**src/rtl/conv_pe_sequencer_pkg.sv**
```systemverilog
// conv_pe_sequencer_pkg: FSM states, PE pipeline latency and counter-width helper shared by the sequencer
package conv_pe_sequencer_pkg;
  typedef enum logic [1:0] {IDLE, RUN, DRAIN, DONE} seq_state_t;
  localparam int PE_LATENCY = 5;
  function automatic int cnt_w(input int max_val);
    return $clog2(max_val + 1);
  endfunction
endpackage

```
**src/rtl/conv_pe_sequencer_pe_ctrl_delay.sv**
```systemverilog
// pe_ctrl_delay: reset-cleared shift register aligning PE controls with weight RAM read data
module pe_ctrl_delay #(
  parameter int W   = 2,
  parameter int LAT = 1
) (
  input  logic         clk,
  input  logic         rst,
  input  logic [W-1:0] d_i,
  output logic [W-1:0] q_o,
  output logic         pend_o
);
  if (LAT == 0) begin : g_pass
    assign q_o    = d_i;
    assign pend_o = 1'b0;
  end else begin : g_sr
    logic [W-1:0] sr_q [LAT];
    always_ff @(posedge clk) begin
      sr_q[0] <= rst ? '0 : d_i;
      for (int i = 1; i < LAT; i++) sr_q[i] <= rst ? '0 : sr_q[i-1];
    end
    assign q_o = sr_q[LAT-1];
    // bit 0 carries the valid flag
    always_comb begin
      pend_o = 1'b0;
      for (int i = 0; i < LAT; i++) pend_o = pend_o | sr_q[i][0];
    end
  end
endmodule

```
**src/rtl/conv_pe_sequencer.sv**
```systemverilog
// conv_pe_sequencer: job controller streaming 3x3x8 windows and weight reads into one conv_pe,
// with output-FIFO credit flow control and in-flight result tracking.
module conv_pe_sequencer
  import conv_pe_sequencer_pkg::*;
#(
  parameter int GRP_W       = 8,
  parameter int PIX_W       = 16,
  parameter int WADDR_W     = 12,
  parameter int WRD_LAT     = 1,
  parameter int OFIFO_DEPTH = 8
) (
  input  logic               clk,
  input  logic               rst,
  input  logic               cfg_valid,
  output logic               cfg_ready,
  input  logic [PIX_W-1:0]   cfg_num_pixels,
  input  logic [GRP_W-1:0]   cfg_cin_groups,
  input  logic [WADDR_W-1:0] cfg_wbase,
  input  logic [31:0]        cfg_bias,
  input  logic               win_valid,
  output logic               win_ready,
  output logic               w_rd_en,
  output logic [WADDR_W-1:0] w_rd_addr,
  output logic               pe_valid_in,
  output logic               pe_last_channel,
  output logic [31:0]        pe_bias,
  input  logic               pe_data_valid,
  input  logic               ofifo_pop,
  output logic               busy,
  output logic               done,
  output logic               err
);
  localparam int CW = cnt_w(OFIFO_DEPTH);
  localparam logic [CW-1:0] FULL_CR = CW'(OFIFO_DEPTH);
  seq_state_t state_q, state_d;
  logic [GRP_W-1:0] grp_q, grp_d, cin_q;
  logic [PIX_W-1:0] pix_q, pix_d, npix_q;
  logic [WADDR_W-1:0] wbase_q;
  logic [31:0] bias_q;
  logic [CW-1:0] credits_q, credits_d, inflight_q, inflight_d;
  logic err_q, err_d;
  logic cfg_fire, accept, last, cr_take, cr_give, pend;
  logic [1:0] dly_q;
  always_comb begin
    cfg_ready = state_q == IDLE;
    busy      = state_q == RUN || state_q == DRAIN;
    done      = state_q == DONE;
    err       = err_q;
    pe_bias   = bias_q;
    cfg_fire  = cfg_valid & cfg_ready;
    win_ready = state_q == RUN && (grp_q != '0 || credits_q != '0);
    accept    = win_valid & win_ready;
    last      = accept && grp_q == cin_q - 1'b1;
    w_rd_en   = accept;
    w_rd_addr = accept ? wbase_q + WADDR_W'(grp_q) : '0;
    // a pixel reserves its output-FIFO slot when its first group is accepted
    cr_take   = accept && grp_q == '0;
    cr_give   = ofifo_pop;
    credits_d = (cr_give && !cr_take && credits_q != FULL_CR) ? credits_q + 1'b1 :
                (cr_take && !cr_give) ? credits_q - 1'b1 : credits_q;
    inflight_d = (last && !pe_data_valid) ? inflight_q + 1'b1 :
                 (pe_data_valid && !last && inflight_q != '0) ? inflight_q - 1'b1 : inflight_q;
    err_d = err_q | (cfg_fire && cfg_cin_groups == '0) |
            (pe_data_valid && !last && inflight_q == '0) |
            (cr_give && !cr_take && credits_q == FULL_CR);
    grp_d = (cfg_fire || last) ? '0 : accept ? grp_q + 1'b1 : grp_q;
    pix_d = cfg_fire ? '0 : last ? pix_q + 1'b1 : pix_q;
    state_d = state_q;
    case (state_q)
      IDLE:    state_d = (!cfg_fire || cfg_cin_groups == '0) ? IDLE : cfg_num_pixels == '0 ? DONE : RUN;
      RUN:     state_d = (last && pix_q == npix_q - 1'b1) ? DRAIN : RUN;
      DRAIN:   state_d = (inflight_d == '0 && !pend) ? DONE : DRAIN;
      default: state_d = IDLE;
    endcase
  end
  always_ff @(posedge clk) begin
    if (rst) begin
      state_q    <= IDLE;
      grp_q      <= '0;
      pix_q      <= '0;
      cin_q      <= '0;
      npix_q     <= '0;
      wbase_q    <= '0;
      bias_q     <= '0;
      credits_q  <= FULL_CR;
      inflight_q <= '0;
      err_q      <= 1'b0;
    end else begin
      state_q    <= state_d;
      grp_q      <= grp_d;
      pix_q      <= pix_d;
      credits_q  <= credits_d;
      inflight_q <= inflight_d;
      err_q      <= err_d;
      if (cfg_fire) begin
        cin_q   <= cfg_cin_groups;
        npix_q  <= cfg_num_pixels;
        wbase_q <= cfg_wbase;
        bias_q  <= cfg_bias;
      end
    end
  end
  pe_ctrl_delay #(.W(2), .LAT(WRD_LAT)) u_dly (
    .clk    (clk),
    .rst    (rst),
    .d_i    ({last, accept}),
    .q_o    (dly_q),
    .pend_o (pend)
  );
  assign {pe_last_channel, pe_valid_in} = dly_q;
endmodule

```
**config.mk**
```make
export PLATFORM = asap7
export DESIGN_NAME = conv_pe_sequencer
export DESIGN_NICKNAME = d
export VERILOG_FILES = /design/src/rtl/conv_pe_sequencer_pkg.sv /design/src/rtl/conv_pe_sequencer_pe_ctrl_delay.sv /design/src/rtl/conv_pe_sequencer.sv
export SDC_FILE = /design/constraint.sdc
export NUM_CORES = 1
export LEC_CHECK = 0
export BUFFER_PORTS_ARGS = -buffer_cell BUFx2_ASAP7_75t_R
export CORE_UTILIZATION = 51
export CORNER = BC
export DETAILED_ROUTE_END_ITERATION = 8
export HOLD_SLACK_MARGIN = 12.0
export PLACE_DENSITY_LB_ADDON = 0.05
export SLEW_MARGIN = 20
export SYNTH_ARGS = -nofsm -noshare
export SYNTH_HDL_FRONTEND = slang
export SYNTH_SLANG_ARGS = --single-unit
```
**constraint.sdc**
```tcl
# times in ps, capacitances in fF
create_clock -name clk -period 365 [get_ports clk]
set_clock_uncertainty 15 [all_clocks]
set_input_delay 18.25 -clock clk [delete_from_list [all_inputs] [get_ports clk]]
set_output_delay 18.25 -clock clk [all_outputs]
set_load 1 [all_outputs]
```
==> impl_metrics.py, run 1 <==
metrics = {
    "floorplanning": {
        "die_h_um": 15.1,
        "number_of_rows_created_at_floorplan": 48,
        "floorplan.io_pins": 126,
        "core_um2": 169,
        "die-area_um2": 229,
        "die_x_um": 15.1,
        "floorplan.initialDensity": 0.519,
    },
    "setup_path": {
        "critPathMaxFanout": 2,
        "critical_path_cell_by_cell": "OR2x2 > FAx1 > INVx1 > FAx1 > INVx1 > MAJx2 > MAJx2 > MAJx2 > MAJx2 > INVx2 > FAx1 > OR3x1 > OR2x2 > XOR2x2 > AND2x2 > BUFx3",
        "timing.critical_path.required_ps": 332,
        "worst-endpoint-arrival_ps": 375,
        "r2r-end": "pix_q[15]",
        "slack_of_the_worst_reg_to_reg_path_ps": 36,
        "critical_path_class": "flip-flop to output pin",
        "cpMostUsedCell": "MAJx2",
        "critical-path-slowest-cell": "DFFHQNx1",
        "start_kind": "flip-flop",
        "cp_slowest_stage_delay_ps": 41,
        "worstReg2RegStart": "cin_q[1]",
        "worst_r2r_path_depth": 7,
        "critical_path_capture_point_type": "output pin",
    },
    "sta": {
        "fin_hold_ws_ps": 16.0,
        "setup_viol": 4,
        "setup_ws_ps": -43.3,
        "fin_crit_ps": 408,
        "post-route-period-util": 1.12,
        "slew_headroom": 0.586,
        "tightest_slew_ps": 132,
        "setup_repair_after_global_routing_missed_its_margin": "true",
        "max_clock_freq_mhz": 2450,
        "maxSlewViolCount": 0,
        "fin_setup_tns_ps": -110,
        "final-hold-violation-count": 0,
    },
    "global_route": {
        "global_route_wire_length_before_repair_um": 3150,
        "global_router_s_overall_resource_usage": 0.104,
        "grt_overflow_total": 0,
        "grt_max_degree": 56,
        "number_of_global_route_vias_before_repair": 6820,
    },
    "logic_synthesis": {
        "area_share_of_the_largest_cell_type_after_synthesis": 0.348,
        "synth.top_cells.by_area": "DFFHQNx1, OA211x2, XNOR2x2, NAND2x1, OR2x2",
        "synth_ff_type": "DFFHQNx1",
        "netlist-cell-type-count": 42,
        "syn_area_um2": 87.9,
        "synth_async_sr_flop_share": 0,
        "yosysWarnings": 1,
        "syn_nets": 745,
        "synth_top_area_cell": "DFFHQNx1",
        "syn-mean-instance-area_um2": 0.132,
        "synth_seq_area_share": 0.348,
        "synth.ff_latch_count": 105,
        "syn_inst": 667,
    },
    "power_and_ir_drop": {
        "leakage_nw": 79.8,
        "sw_frac_of_total": 0.280,
        "p_per_area_nw_per_um2": 10800,
        "intPower_mw": 0.943,
        "p_total_mw": 1.31,
        "netSwitchingPower_mw": 0.367,
        "vdd_ir_drop_max_uv": 3450,
        "power.share.combinational": 0.324,
        "share_of_power_burned_in_registers": 0.398,
        "clkPwrFrac": 0.278,
    },
    "run_status": {
        "status": "finished with violations",
        "violations": "setup timing",
    },
    "finish": {
        "layout_common_cells": "BUFx2, DFFHQNx1, OA211x2, INVx1",
        "antenna-diode-count": 0,
        "mostFrequentLayoutCell": "BUFx2",
        "drive_above_1_share": 0.625,
        "layout.core_utilization": 0.717,
        "final_net_count": 1137,
        "area.growth.synth_to_final_pct": 38.2,
        "layout.cell_area.non_filler_um2": 121,
    },
    "hold_path": {
        "min_delay_path_class": "primary input to flip-flop",
        "hold_path_end": "npix_q[11]",
        "whs_path_depth": 5,
        "hold_path.startpoint": "cfg_valid",
    },
    "clock_network": {
        "clk_pin_slew_worst_setup_hold_paths_ps": 23,
        "tritoncts.num_buffers": 9,
        "tritoncts": "done",
        "cts-root-to-sink-buffers": 2,
        "cts-root-buf": "BUFx4",
        "latest_clock_arrival_within_the_worst_skew_pair_ps": 52,
        "clock_sinks": 105,
        "htree_levels": 3,
    },
    "detailed_routing": {
        "detail_route.iter0.violations": 174,
        "remaining_drc_errors": 0,
        "total_number_of_vias": 7802,
        "totalWireLength_um": 2160,
        "via_per_inst": 6.73,
        "drt_pass1_iterations": 3,
        "antenna_violating_nets_post_route": 0,
        "drt-wirelength-per-cell_um": 1.86,
    },
    "placed_design": {
        "portBuffers": 125,
        "post_dp_cell_area_um2": 97.5,
        "dp.final_hpwl_um": 1330,
        "finalWeightedCongestion": 0.534,
    },
    "flow_run": {
        "max-cap-violations": 0,
    },
}
per-layer routing:
metal,track usage,share of wire,routed length (µm),vias to the layer above
M1,-,-,-,3099
M2,0.235,0.38,811,4203
M3,0.215,0.50,1090,414
M4,0.0291,0.089,192,86
M5,0.0254,0.031,67,0
M6,0,0,0,0
M7,0,0,0,-
worst max-delay path by stage:
stage / startpoint / to / slack, ps
finish: wbase_q[0] / w_rd_addr[11] / -43
global route: wbase_q[0] / w_rd_addr[11] / -55
CTS: wbase_q[0] / w_rd_addr[11] / -47
detailed placement: wbase_q[0] / w_rd_addr[11] / 6
global placement: wbase_q[0] / w_rd_addr[11] / 8
floorplan: grp_q[0] / w_rd_addr[11] / 0.1
synth_stat cells (3+ instances only):
library cell and number:
AND2x2 20, AND3x1 32, AND4x1 19, AND5x1 8, AO21x1 15, AOI211x1 3
AOI21x1 3, BUFx2 38, BUFx6f 3, DFFHQNx1 105, FAx1 4, INVx1 68
MAJx2 6, NAND2x1 50, NAND3x1 9, NOR2x1 13, NOR3x1 5, OA211x2 71
OA21x2 8, OA22x2 3, OAI21x1 8, OR2x2 49, OR3x1 19, OR4x1 19
OR5x1 11, XNOR2x2 33, XOR2x2 23
repair_timing:
action                     in CTS  in global routing
hold buffers                  178                107
hold endpoints to repair       81                 73
pin swaps                       4                  2
setup buffers                   3                  0
resized for setup               5                  1
setup endpoints to repair       4                  5
cells by family (layout without fill, tap and decap cells):
logic type	after synthesis	count (layout)	synth area share
buf+inv	112	509	0.0737
compound gates	125	125	0.171
fa+ha+maj	10	10	0.0183
flops	105	105	0.348
simple gates	258	258	0.285
xor+xnor	57	57	0.104
critical path, delay by kind of cell (launching register included):
kind / cells / cell delay, ps
AND/OR/NAND/NOR: 4 / 80
buffers and inverters: 4 / 42
adder cells (fa/ha/maj): 7 / 136
flip-flops: 1 / 41
XOR/XNOR: 1 / 24
through the flow:
step	worst slack [ps]	instances
after floorplan	0.105	667
after global routing	-55.4	1160
final	-43.3	1160
after CTS	-47.4	1053
after global placement	8.06	856
after detailed placement	5.64	856
state kept, by name, summed over array words and instances (netlist names):
signal           count
state_q              2
pix_q               16
wbase_q             12
pe_bias             32
cin_q                8
npix_q              16
inflight_q           4
err                  1
grp_q                8
credits_q            4
u_dly.g_sr.sr_q      2
layout make-up:
class | count | area (µm²)
timing repair buffer | 425 | 31.3
sequential | 105 | 30.6
tap | 96 | 2.80
multi-input combinational | 450 | 50.8
inverter | 68 | 2.99
clock buffer | 14 | 2.70
fill | 796 | 47.9
clock inverter | 2 | 0.175
power groups by stage:
stage | Sequential (mW) | Combinational, mW | Clock (mW)
2_1_floorplan | 0.525 | 0.292 | 0
3_3_place_gp | 0.538 | 0.337 | 0
3_5_place_dp | 0.538 | 0.339 | 0
4_1_cts | 0.521 | 0.392 | 0.366
5_1_grt | 0.525 | 0.440 | 0.379
6_report | 0.522 | 0.424 | 0.365
(Power assumes the default switching activity.)
==> run 2, diff against run 1 <==
--- a/config.mk
+++ b/config.mk
@@ -6,7 +6,7 @@
 export NUM_CORES = 1
 export LEC_CHECK = 0
 export BUFFER_PORTS_ARGS = -buffer_cell BUFx2_ASAP7_75t_R
-export CORE_UTILIZATION = 51
+export CORE_UTILIZATION = 30
 export CORNER = BC
 export DETAILED_ROUTE_END_ITERATION = 8
 export HOLD_SLACK_MARGIN = 12.0
==> run 2 against run 1 <==
Effect of this change:
- the flow still finishes with violations (setup timing)
- cell count grew 2.9%
- largest cell class unchanged
- worst setup slack worse by 2.6 ps
- largest power group unchanged
- power fell by 5.4%
- hold slack lost 3.1 ps
- die area rose by 60%
- cell area rose by 0.71%
- non-clock buffer count rose by 4
- clock-buffer cell count down 3
- sequential power hardly changed
- combinational power about the same
- critical path type unchanged
- sequential cell count did not move
==> impl_metrics.py, run 2 (synthesis results as in run 1) <==
metrics = {
    "placed_design": {
        "pre_cts_ws_ps": 3.82,
        "portBuffers": 125,
        "finalWeightedCongestion": 0.536,
        "dp.final_hpwl_um": 1550,
    },
    "sta": {
        "slew_headroom": 0.586,
        "maxSlewViolCount": 0,
        "fin_hold_ws_ps": 13.0,
        "tightest_slew_ps": 133,
        "setup_repair_after_global_routing_missed_its_margin": "true",
        "setup_ws_ps": -45.9,
        "max_clock_freq_mhz": 2430,
        "setup_viol": 4,
        "post-route-period-util": 1.13,
        "fin_crit_ps": 411,
        "final-hold-violation-count": 0,
    },
    "setup_path": {
        "cp_slowest_stage_delay_ps": 41,
        "slack_of_the_worst_reg_to_reg_path_ps": 35,
        "critical_path_cell_by_cell": "OR2x2 > FAx1 > INVx1 > FAx1 > INVx1 > MAJx2 > MAJx2 > MAJx2 > MAJx2 > INVx2 > FAx1 > OR3x1 > OR2x2 > XOR2x2 > AND2x2 > BUFx3",
        "critPathMaxFanout": 2,
        "worst-endpoint-arrival_ps": 378,
        "worstReg2RegStart": "cin_q[3]",
        "critical-path-slowest-cell": "DFFHQNx1",
        "critical_path_capture_point_type": "output pin",
        "critical_path_class": "flip-flop to output pin",
        "cpMostUsedCell": "MAJx2",
        "timing.critical_path.required_ps": 332,
        "start_kind": "flip-flop",
        "worst_r2r_path_depth": 7,
        "r2r-end": "pix_q[15]",
    },
    "finish": {
        "layout_common_cells": "BUFx2, DFFHQNx1, OA211x2, INVx1",
        "largest_register_ffs": 32,
        "antenna-diode-count": 0,
        "multi_input_area_um2": 50.8,
        "layout.area.seq_um2": 30.6,
        "n_fill_cell": 1505,
        "mostFrequentLayoutCell": "BUFx2",
        "area.growth.synth_to_final_pct": 39.2,
        "final_net_count": 1141,
        "drive_above_1_share": 0.626,
    },
    "power_and_ir_drop": {
        "sw_frac_of_total": 0.305,
        "netSwitchingPower_mw": 0.378,
        "p_total_mw": 1.24,
        "share_of_power_burned_in_registers": 0.420,
        "p_per_area_nw_per_um2": 10100,
        "leakage_nw": 79.2,
        "power.share.combinational": 0.343,
        "intPower_mw": 0.862,
        "vdd_ir_drop_max_uv": 2330,
        "clkPwrFrac": 0.237,
    },
    "global_route": {
        "grt_max_degree": 59,
        "grt_overflow_total": 0,
        "global_route_wire_length_before_repair_um": 3400,
        "number_of_global_route_vias_before_repair": 6933,
        "global_router_s_overall_resource_usage": 0.0718,
    },
    "clock_network": {
        "clock_sinks": 105,
        "cts-root-to-sink-buffers": 2,
        "latest_clock_arrival_within_the_worst_skew_pair_ps": 52,
        "tritoncts": "done",
        "htree_levels": 3,
        "cts-root-buf": "BUFx4",
        "tritoncts.num_buffers": 9,
        "clk_pin_slew_worst_setup_hold_paths_ps": 25,
    },
    "detailed_routing": {
        "m3RoutedLength_um": 1060,
        "via_per_inst": 6.30,
        "remaining_drc_errors": 0,
        "detail_route.iter0.violations": 103,
        "drt-wirelength-per-cell_um": 1.87,
        "m4WireLength_um": 145,
        "drt_pass1_iterations": 4,
        "total_number_of_vias": 7526,
        "total_routed_wire_length_on_the_m2_layer_um": 983,
        "totalWireLength_um": 2240,
        "antenna_violating_nets_post_route": 0,
    },
    "hold_path": {
        "whs_path_depth": 5,
        "hold_path.startpoint": "win_valid",
        "hold_path_end": "u_dly.g_sr.sr_q[0][0]",
        "min_delay_path_class": "primary input to flip-flop",
    },
    "floorplanning": {
        "core_um2": 290,
        "die_h_um": 19.1,
        "floorplan.initialDensity": 0.303,
        "die-area_um2": 365,
        "floorplan.io_pins": 126,
        "number_of_rows_created_at_floorplan": 63,
        "die_x_um": 19.1,
    },
    "run_status": {
        "violations": "setup timing",
        "status": "finished with violations",
    },
    "flow_run": {
        "max-cap-violations": 0,
    },
}
run 2: critical path: cells and delay by family (launching register included):
kind / cells / cell delay [ps]
buf+inv: 4 / 42
simple gates: 4 / 80
xor+xnor: 1 / 24
fa+ha+maj: 7 / 136
flops: 1 / 41
run 2: power by group through the flow:
stage                     sequential [mW]  clock, mW  combinational, mW
after detailed placement            0.537          0              0.347
after global routing                0.524      0.312              0.446
after CTS                           0.521      0.301              0.403
after floorplan                     0.525          0              0.292
final                               0.520      0.294              0.425
after global placement              0.537          0              0.346
run 2: metal layers:
metal	up-vias	GRT usage	share of wire
M6	0	0	0
M5	0	0.0169	0.021
M2	4102	0.167	0.44
M4	46	0.0216	0.065
M3	270	0.143	0.47
M1	3108	-	-
M7	-	0	0
run 2: cell type report:
type                       count  area share
clock buffer                  11      0.0130
clock inverter                 5     0.00739
inverter                      68      0.0244
multi-input combinational    450       0.416
sequential                   105       0.250
tap                          126      0.0300
timing repair buffer         429       0.259
run 2: through the flow:
stage	util	setup TNS (ps)	instance area (µm²)	cells
finish	0.421	-123	122	1194
global route	0.421	-200	122	1194
CTS	0.396	-150	115	1093
detailed placement	0.340	0	98.8	891
global placement	0.340	0	98.8	891
floorplan	-	0	87.9	667
run 2: worst max-delay path by stage:
stage	start	to	slack, ps
floorplan	grp_q[0]	w_rd_addr[11]	0.1
global placement	grp_q[0]	w_rd_addr[11]	4
detailed placement	wbase_q[0]	w_rd_addr[11]	4
CTS	grp_q[0]	w_rd_addr[11]	-52
global route	wbase_q[0]	w_rd_addr[11]	-63
finish	grp_q[0]	w_rd_addr[11]	-46
run 2: what timing repair did:
item | in CTS | in global routing
hold buffers | 184 | 100
setup endpoints to repair | 5 | 5
gates resized for setup | 6 | 0
endpoints found under the hold margin | 80 | 80
pin swaps | 7 | 3
setup buffers | 2 | 1
==> run 3, diff against run 2 <==
--- a/config.mk
+++ b/config.mk
@@ -14,4 +14,6 @@
 export SLEW_MARGIN = 20
 export SYNTH_ARGS = -nofsm -noshare
 export SYNTH_HDL_FRONTEND = slang
+export SYNTH_HIERARCHICAL = 1
+export SYNTH_MINIMUM_KEEP_SIZE = 0
 export SYNTH_SLANG_ARGS = --single-unit
==> constraint.sdc (replaced) <==
# times in ps, capacitances in fF
create_clock -name clk -period 492 [get_ports clk]
set_clock_uncertainty 15 [all_clocks]
set_input_delay 24.6 -clock clk [delete_from_list [all_inputs] [get_ports clk]]
set_output_delay 24.6 -clock clk [all_outputs]
set_load 1 [all_outputs]
==> run 3 against run 2 <==
Effect of this change:
- the flow now finishes without violations
- non-clock buffer count decreased by 21
- power fell by 29%
- first-iteration DRC count is 27% higher
- utilization rose by 0.60 points
- cell area is 4.3% lower
- clock power decreased by 28%
==> impl_metrics.py, run 3 <==
metrics = {
    "sta": {
        "max_clock_freq_mhz": 2230,
        "fin_setup_tns_ps": 0,
        "slew_headroom": 0.397,
        "setup_repair_after_global_routing_missed_its_margin": "false",
        "fin_hold_ws_ps": 15.0,
        "tightest_slew_ps": 193,
        "final-hold-violation-count": 0,
        "setup_viol": 0,
        "post-route-period-util": 0.912,
        "maxSlewViolCount": 0,
        "fin_crit_ps": 448,
    },
    "logic_synthesis": {
        "area_share_of_the_largest_cell_type_after_synthesis": 0.367,
        "synth_top_area_cell": "DFFHQNx1",
        "synth_ff_type": "DFFHQNx1",
        "synth_seq_area_share": 0.367,
        "yosysWarnings": 33,
        "netlist-cell-type-count": 36,
        "netlist_top_cells_count": "DFFHQNx1, OA211x2, INVx1",
        "synth_most_common_cell": "DFFHQNx1",
        "syn_area_um2": 83.4,
        "synth_async_sr_flop_share": 0,
        "syn_nets": 722,
        "syn_inst": 644,
        "synth.top_cells.by_area": "DFFHQNx1, OA211x2, XNOR2x2, OR2x2, NAND2x1",
        "synth.ff_latch_count": 105,
        "syn-mean-instance-area_um2": 0.129,
    },
    "detailed_routing": {
        "total_number_of_vias": 7124,
        "antenna_violating_nets_post_route": 0,
        "detail_route.iter0.violations": 131,
        "drt_pass1_iterations": 4,
        "totalWireLength_um": 2140,
        "remaining_drc_errors": 0,
        "via_per_inst": 6.17,
        "drt-wirelength-per-cell_um": 1.85,
    },
    "global_route": {
        "global_router_s_overall_resource_usage": 0.0720,
        "grt-busiest-layer": "M2",
        "grt.m4_usage": 0.0309,
        "number_of_global_route_vias_before_repair": 6722,
        "grt_overflow_total": 0,
        "globalRoutem3Util": 0.148,
        "global_route_wire_length_before_repair_um": 3220,
        "grt.m2_usage": 0.154,
        "grt_max_degree": 98,
    },
    "finish": {
        "layout_common_cells": "BUFx2, DFFHQNx1, OA211x2, INVx1, OR2x2",
        "multi_input_area_um2": 46.8,
        "mostFrequentLayoutCell": "BUFx2",
        "drive_above_1_share": 0.619,
        "final_cell_count_no_fill": 1155,
        "n_fill_cell": 1382,
        "area.growth.synth_to_final_pct": 40.4,
        "largest_register_ffs": 32,
        "antenna-diode-count": 0,
        "layout.core_utilization": 0.427,
        "final_net_count": 1106,
        "layout.area.seq_um2": 30.6,
    },
    "floorplanning": {
        "die-area_um2": 349,
        "die_h_um": 18.7,
        "number_of_rows_created_at_floorplan": 61,
        "die_x_um": 18.7,
        "core_um2": 274,
        "floorplan.initialDensity": 0.304,
        "floorplan.io_pins": 126,
    },
    "placed_design": {
        "placedCellCount": 859,
        "dp.final_hpwl_um": 1430,
        "finalWeightedCongestion": 0.549,
        "portBuffers": 125,
    },
    "setup_path": {
        "start_kind": "flip-flop",
        "slack_of_the_worst_reg_to_reg_path_ps": 159,
        "critical_path_capture_point_type": "output pin",
        "critical_path_class": "flip-flop to output pin",
        "timing.critical_path.required_ps": 452,
        "worst-endpoint-arrival_ps": 409,
        "critPathMaxFanout": 9,
    },
    "power_and_ir_drop": {
        "p_per_area_nw_per_um2": 7530,
        "p_total_mw": 0.882,
        "leakage_nw": 74.8,
        "vdd_ir_drop_max_uv": 1850,
    },
    "clock_network": {
        "post-cts-setup-buffers": 0,
        "cts_resized": 0,
        "clock_sinks": 105,
        "tritoncts.num_buffers": 9,
        "clk_pin_slew_worst_setup_hold_paths_ps": 30,
        "cts-root-to-sink-buffers": 2,
        "htree_levels": 3,
        "latest_clock_arrival_within_the_worst_skew_pair_ps": 53,
        "tritoncts": "done",
        "cts-root-buf": "BUFx4",
    },
    "flow_run": {
        "max-cap-violations": 0,
    },
    "hold_path": {
        "min_delay_path_class": "primary input to flip-flop",
    },
    "run_status": {
        "status": "finished, final reports clean",
    },
}
==> run 3: cell count changes in the layout (fill, tap and decap cells not counted), sizes merged, moves of 7 or more <==
cell / before / now
OR3: 19 / 26
XOR2: 23 / 12
AND4: 19 / 12
BUF: 440 / 417
==> run 3: area by class of cell <==
cell class | instances | area share
multi-input cells | 429 | 0.400
flip-flops and latches | 105 | 0.262
repair buffers | 408 | 0.255
well taps | 122 | 0.0304
inverters | 75 | 0.0281
clock inverters | 7 | 0.0171
clock buffers | 9 | 0.00785
==> run 3: stage by stage <==
step / setup slack [ps] / cell area (µm²)
3_3_place_gp: 104 / 93.7
5_1_grt: 26.0 / 117
6_report: 43.5 / 117
4_1_cts: 40.6 / 110
2_1_floorplan: 141 / 83.4
3_5_place_dp: 105 / 93.7
==> run 3: worst paths after layout <==
path | startpoint | endpoint | cells after the start
setup reg to reg | grp_q[3] | pix_q[7] | 8
hold reg to reg | pix_q[12] | pix_q[12] | 1
hold / removal | rst | inflight_q[2] | 5
setup / recovery | grp_q[0] | w_rd_addr[11] | 15
==> run 3: where the power goes <==
part | internal, mW | leakage, nW | total, mW | switching, mW
combinational | 0.176 | 56.2 | 0.286 | 0.110
sequential | 0.356 | 17.0 | 0.383 | 0.0279
clock | 0.0650 | 1.62 | 0.212 | 0.147
total | 0.597 | 74.8 | 0.882 | 0.285
==> run 3: logic make-up after synthesis <==
logic type                 synth area share
AOI/OAI and AO/OA                     0.168
DFF                                   0.367
xor gates and xnor gates              0.101
and+or+nand+nor                       0.272
buffers and inverters                0.0717
adders and majority gates            0.0192
==> run 3: layer usage <==
metal	part of all wire	wire, µm	up-vias
M1	-	-	2949
M2	0.39	843	3801
M3	0.50	1070	297
M4	0.070	150	77
M5	0.036	77	0
M6	0	0	0
M7	0	0	-
==> run 3: critical path, cell delays in order, from the launching register on <==
cell	delay (ps)
DFFHQNx1	62
OR2x2	25
FAx1	15
INVx1	12
FAx1	26
INVx1	12
MAJx2	22
MAJx2	22
MAJx2	21
MAJx2	20
INVx1	9
FAx1	22
OR3x1	34
OR3x1	23
AND3x1	13
BUFx2	15
==> run 3: what timing repair did <==
| action | CTS | global route |
|---|---|---|
| endpoints found under the setup margin | 0 | 0 |
| hold endpoints to repair | 81 | 74 |
| hold buffers | 178 | 102 |
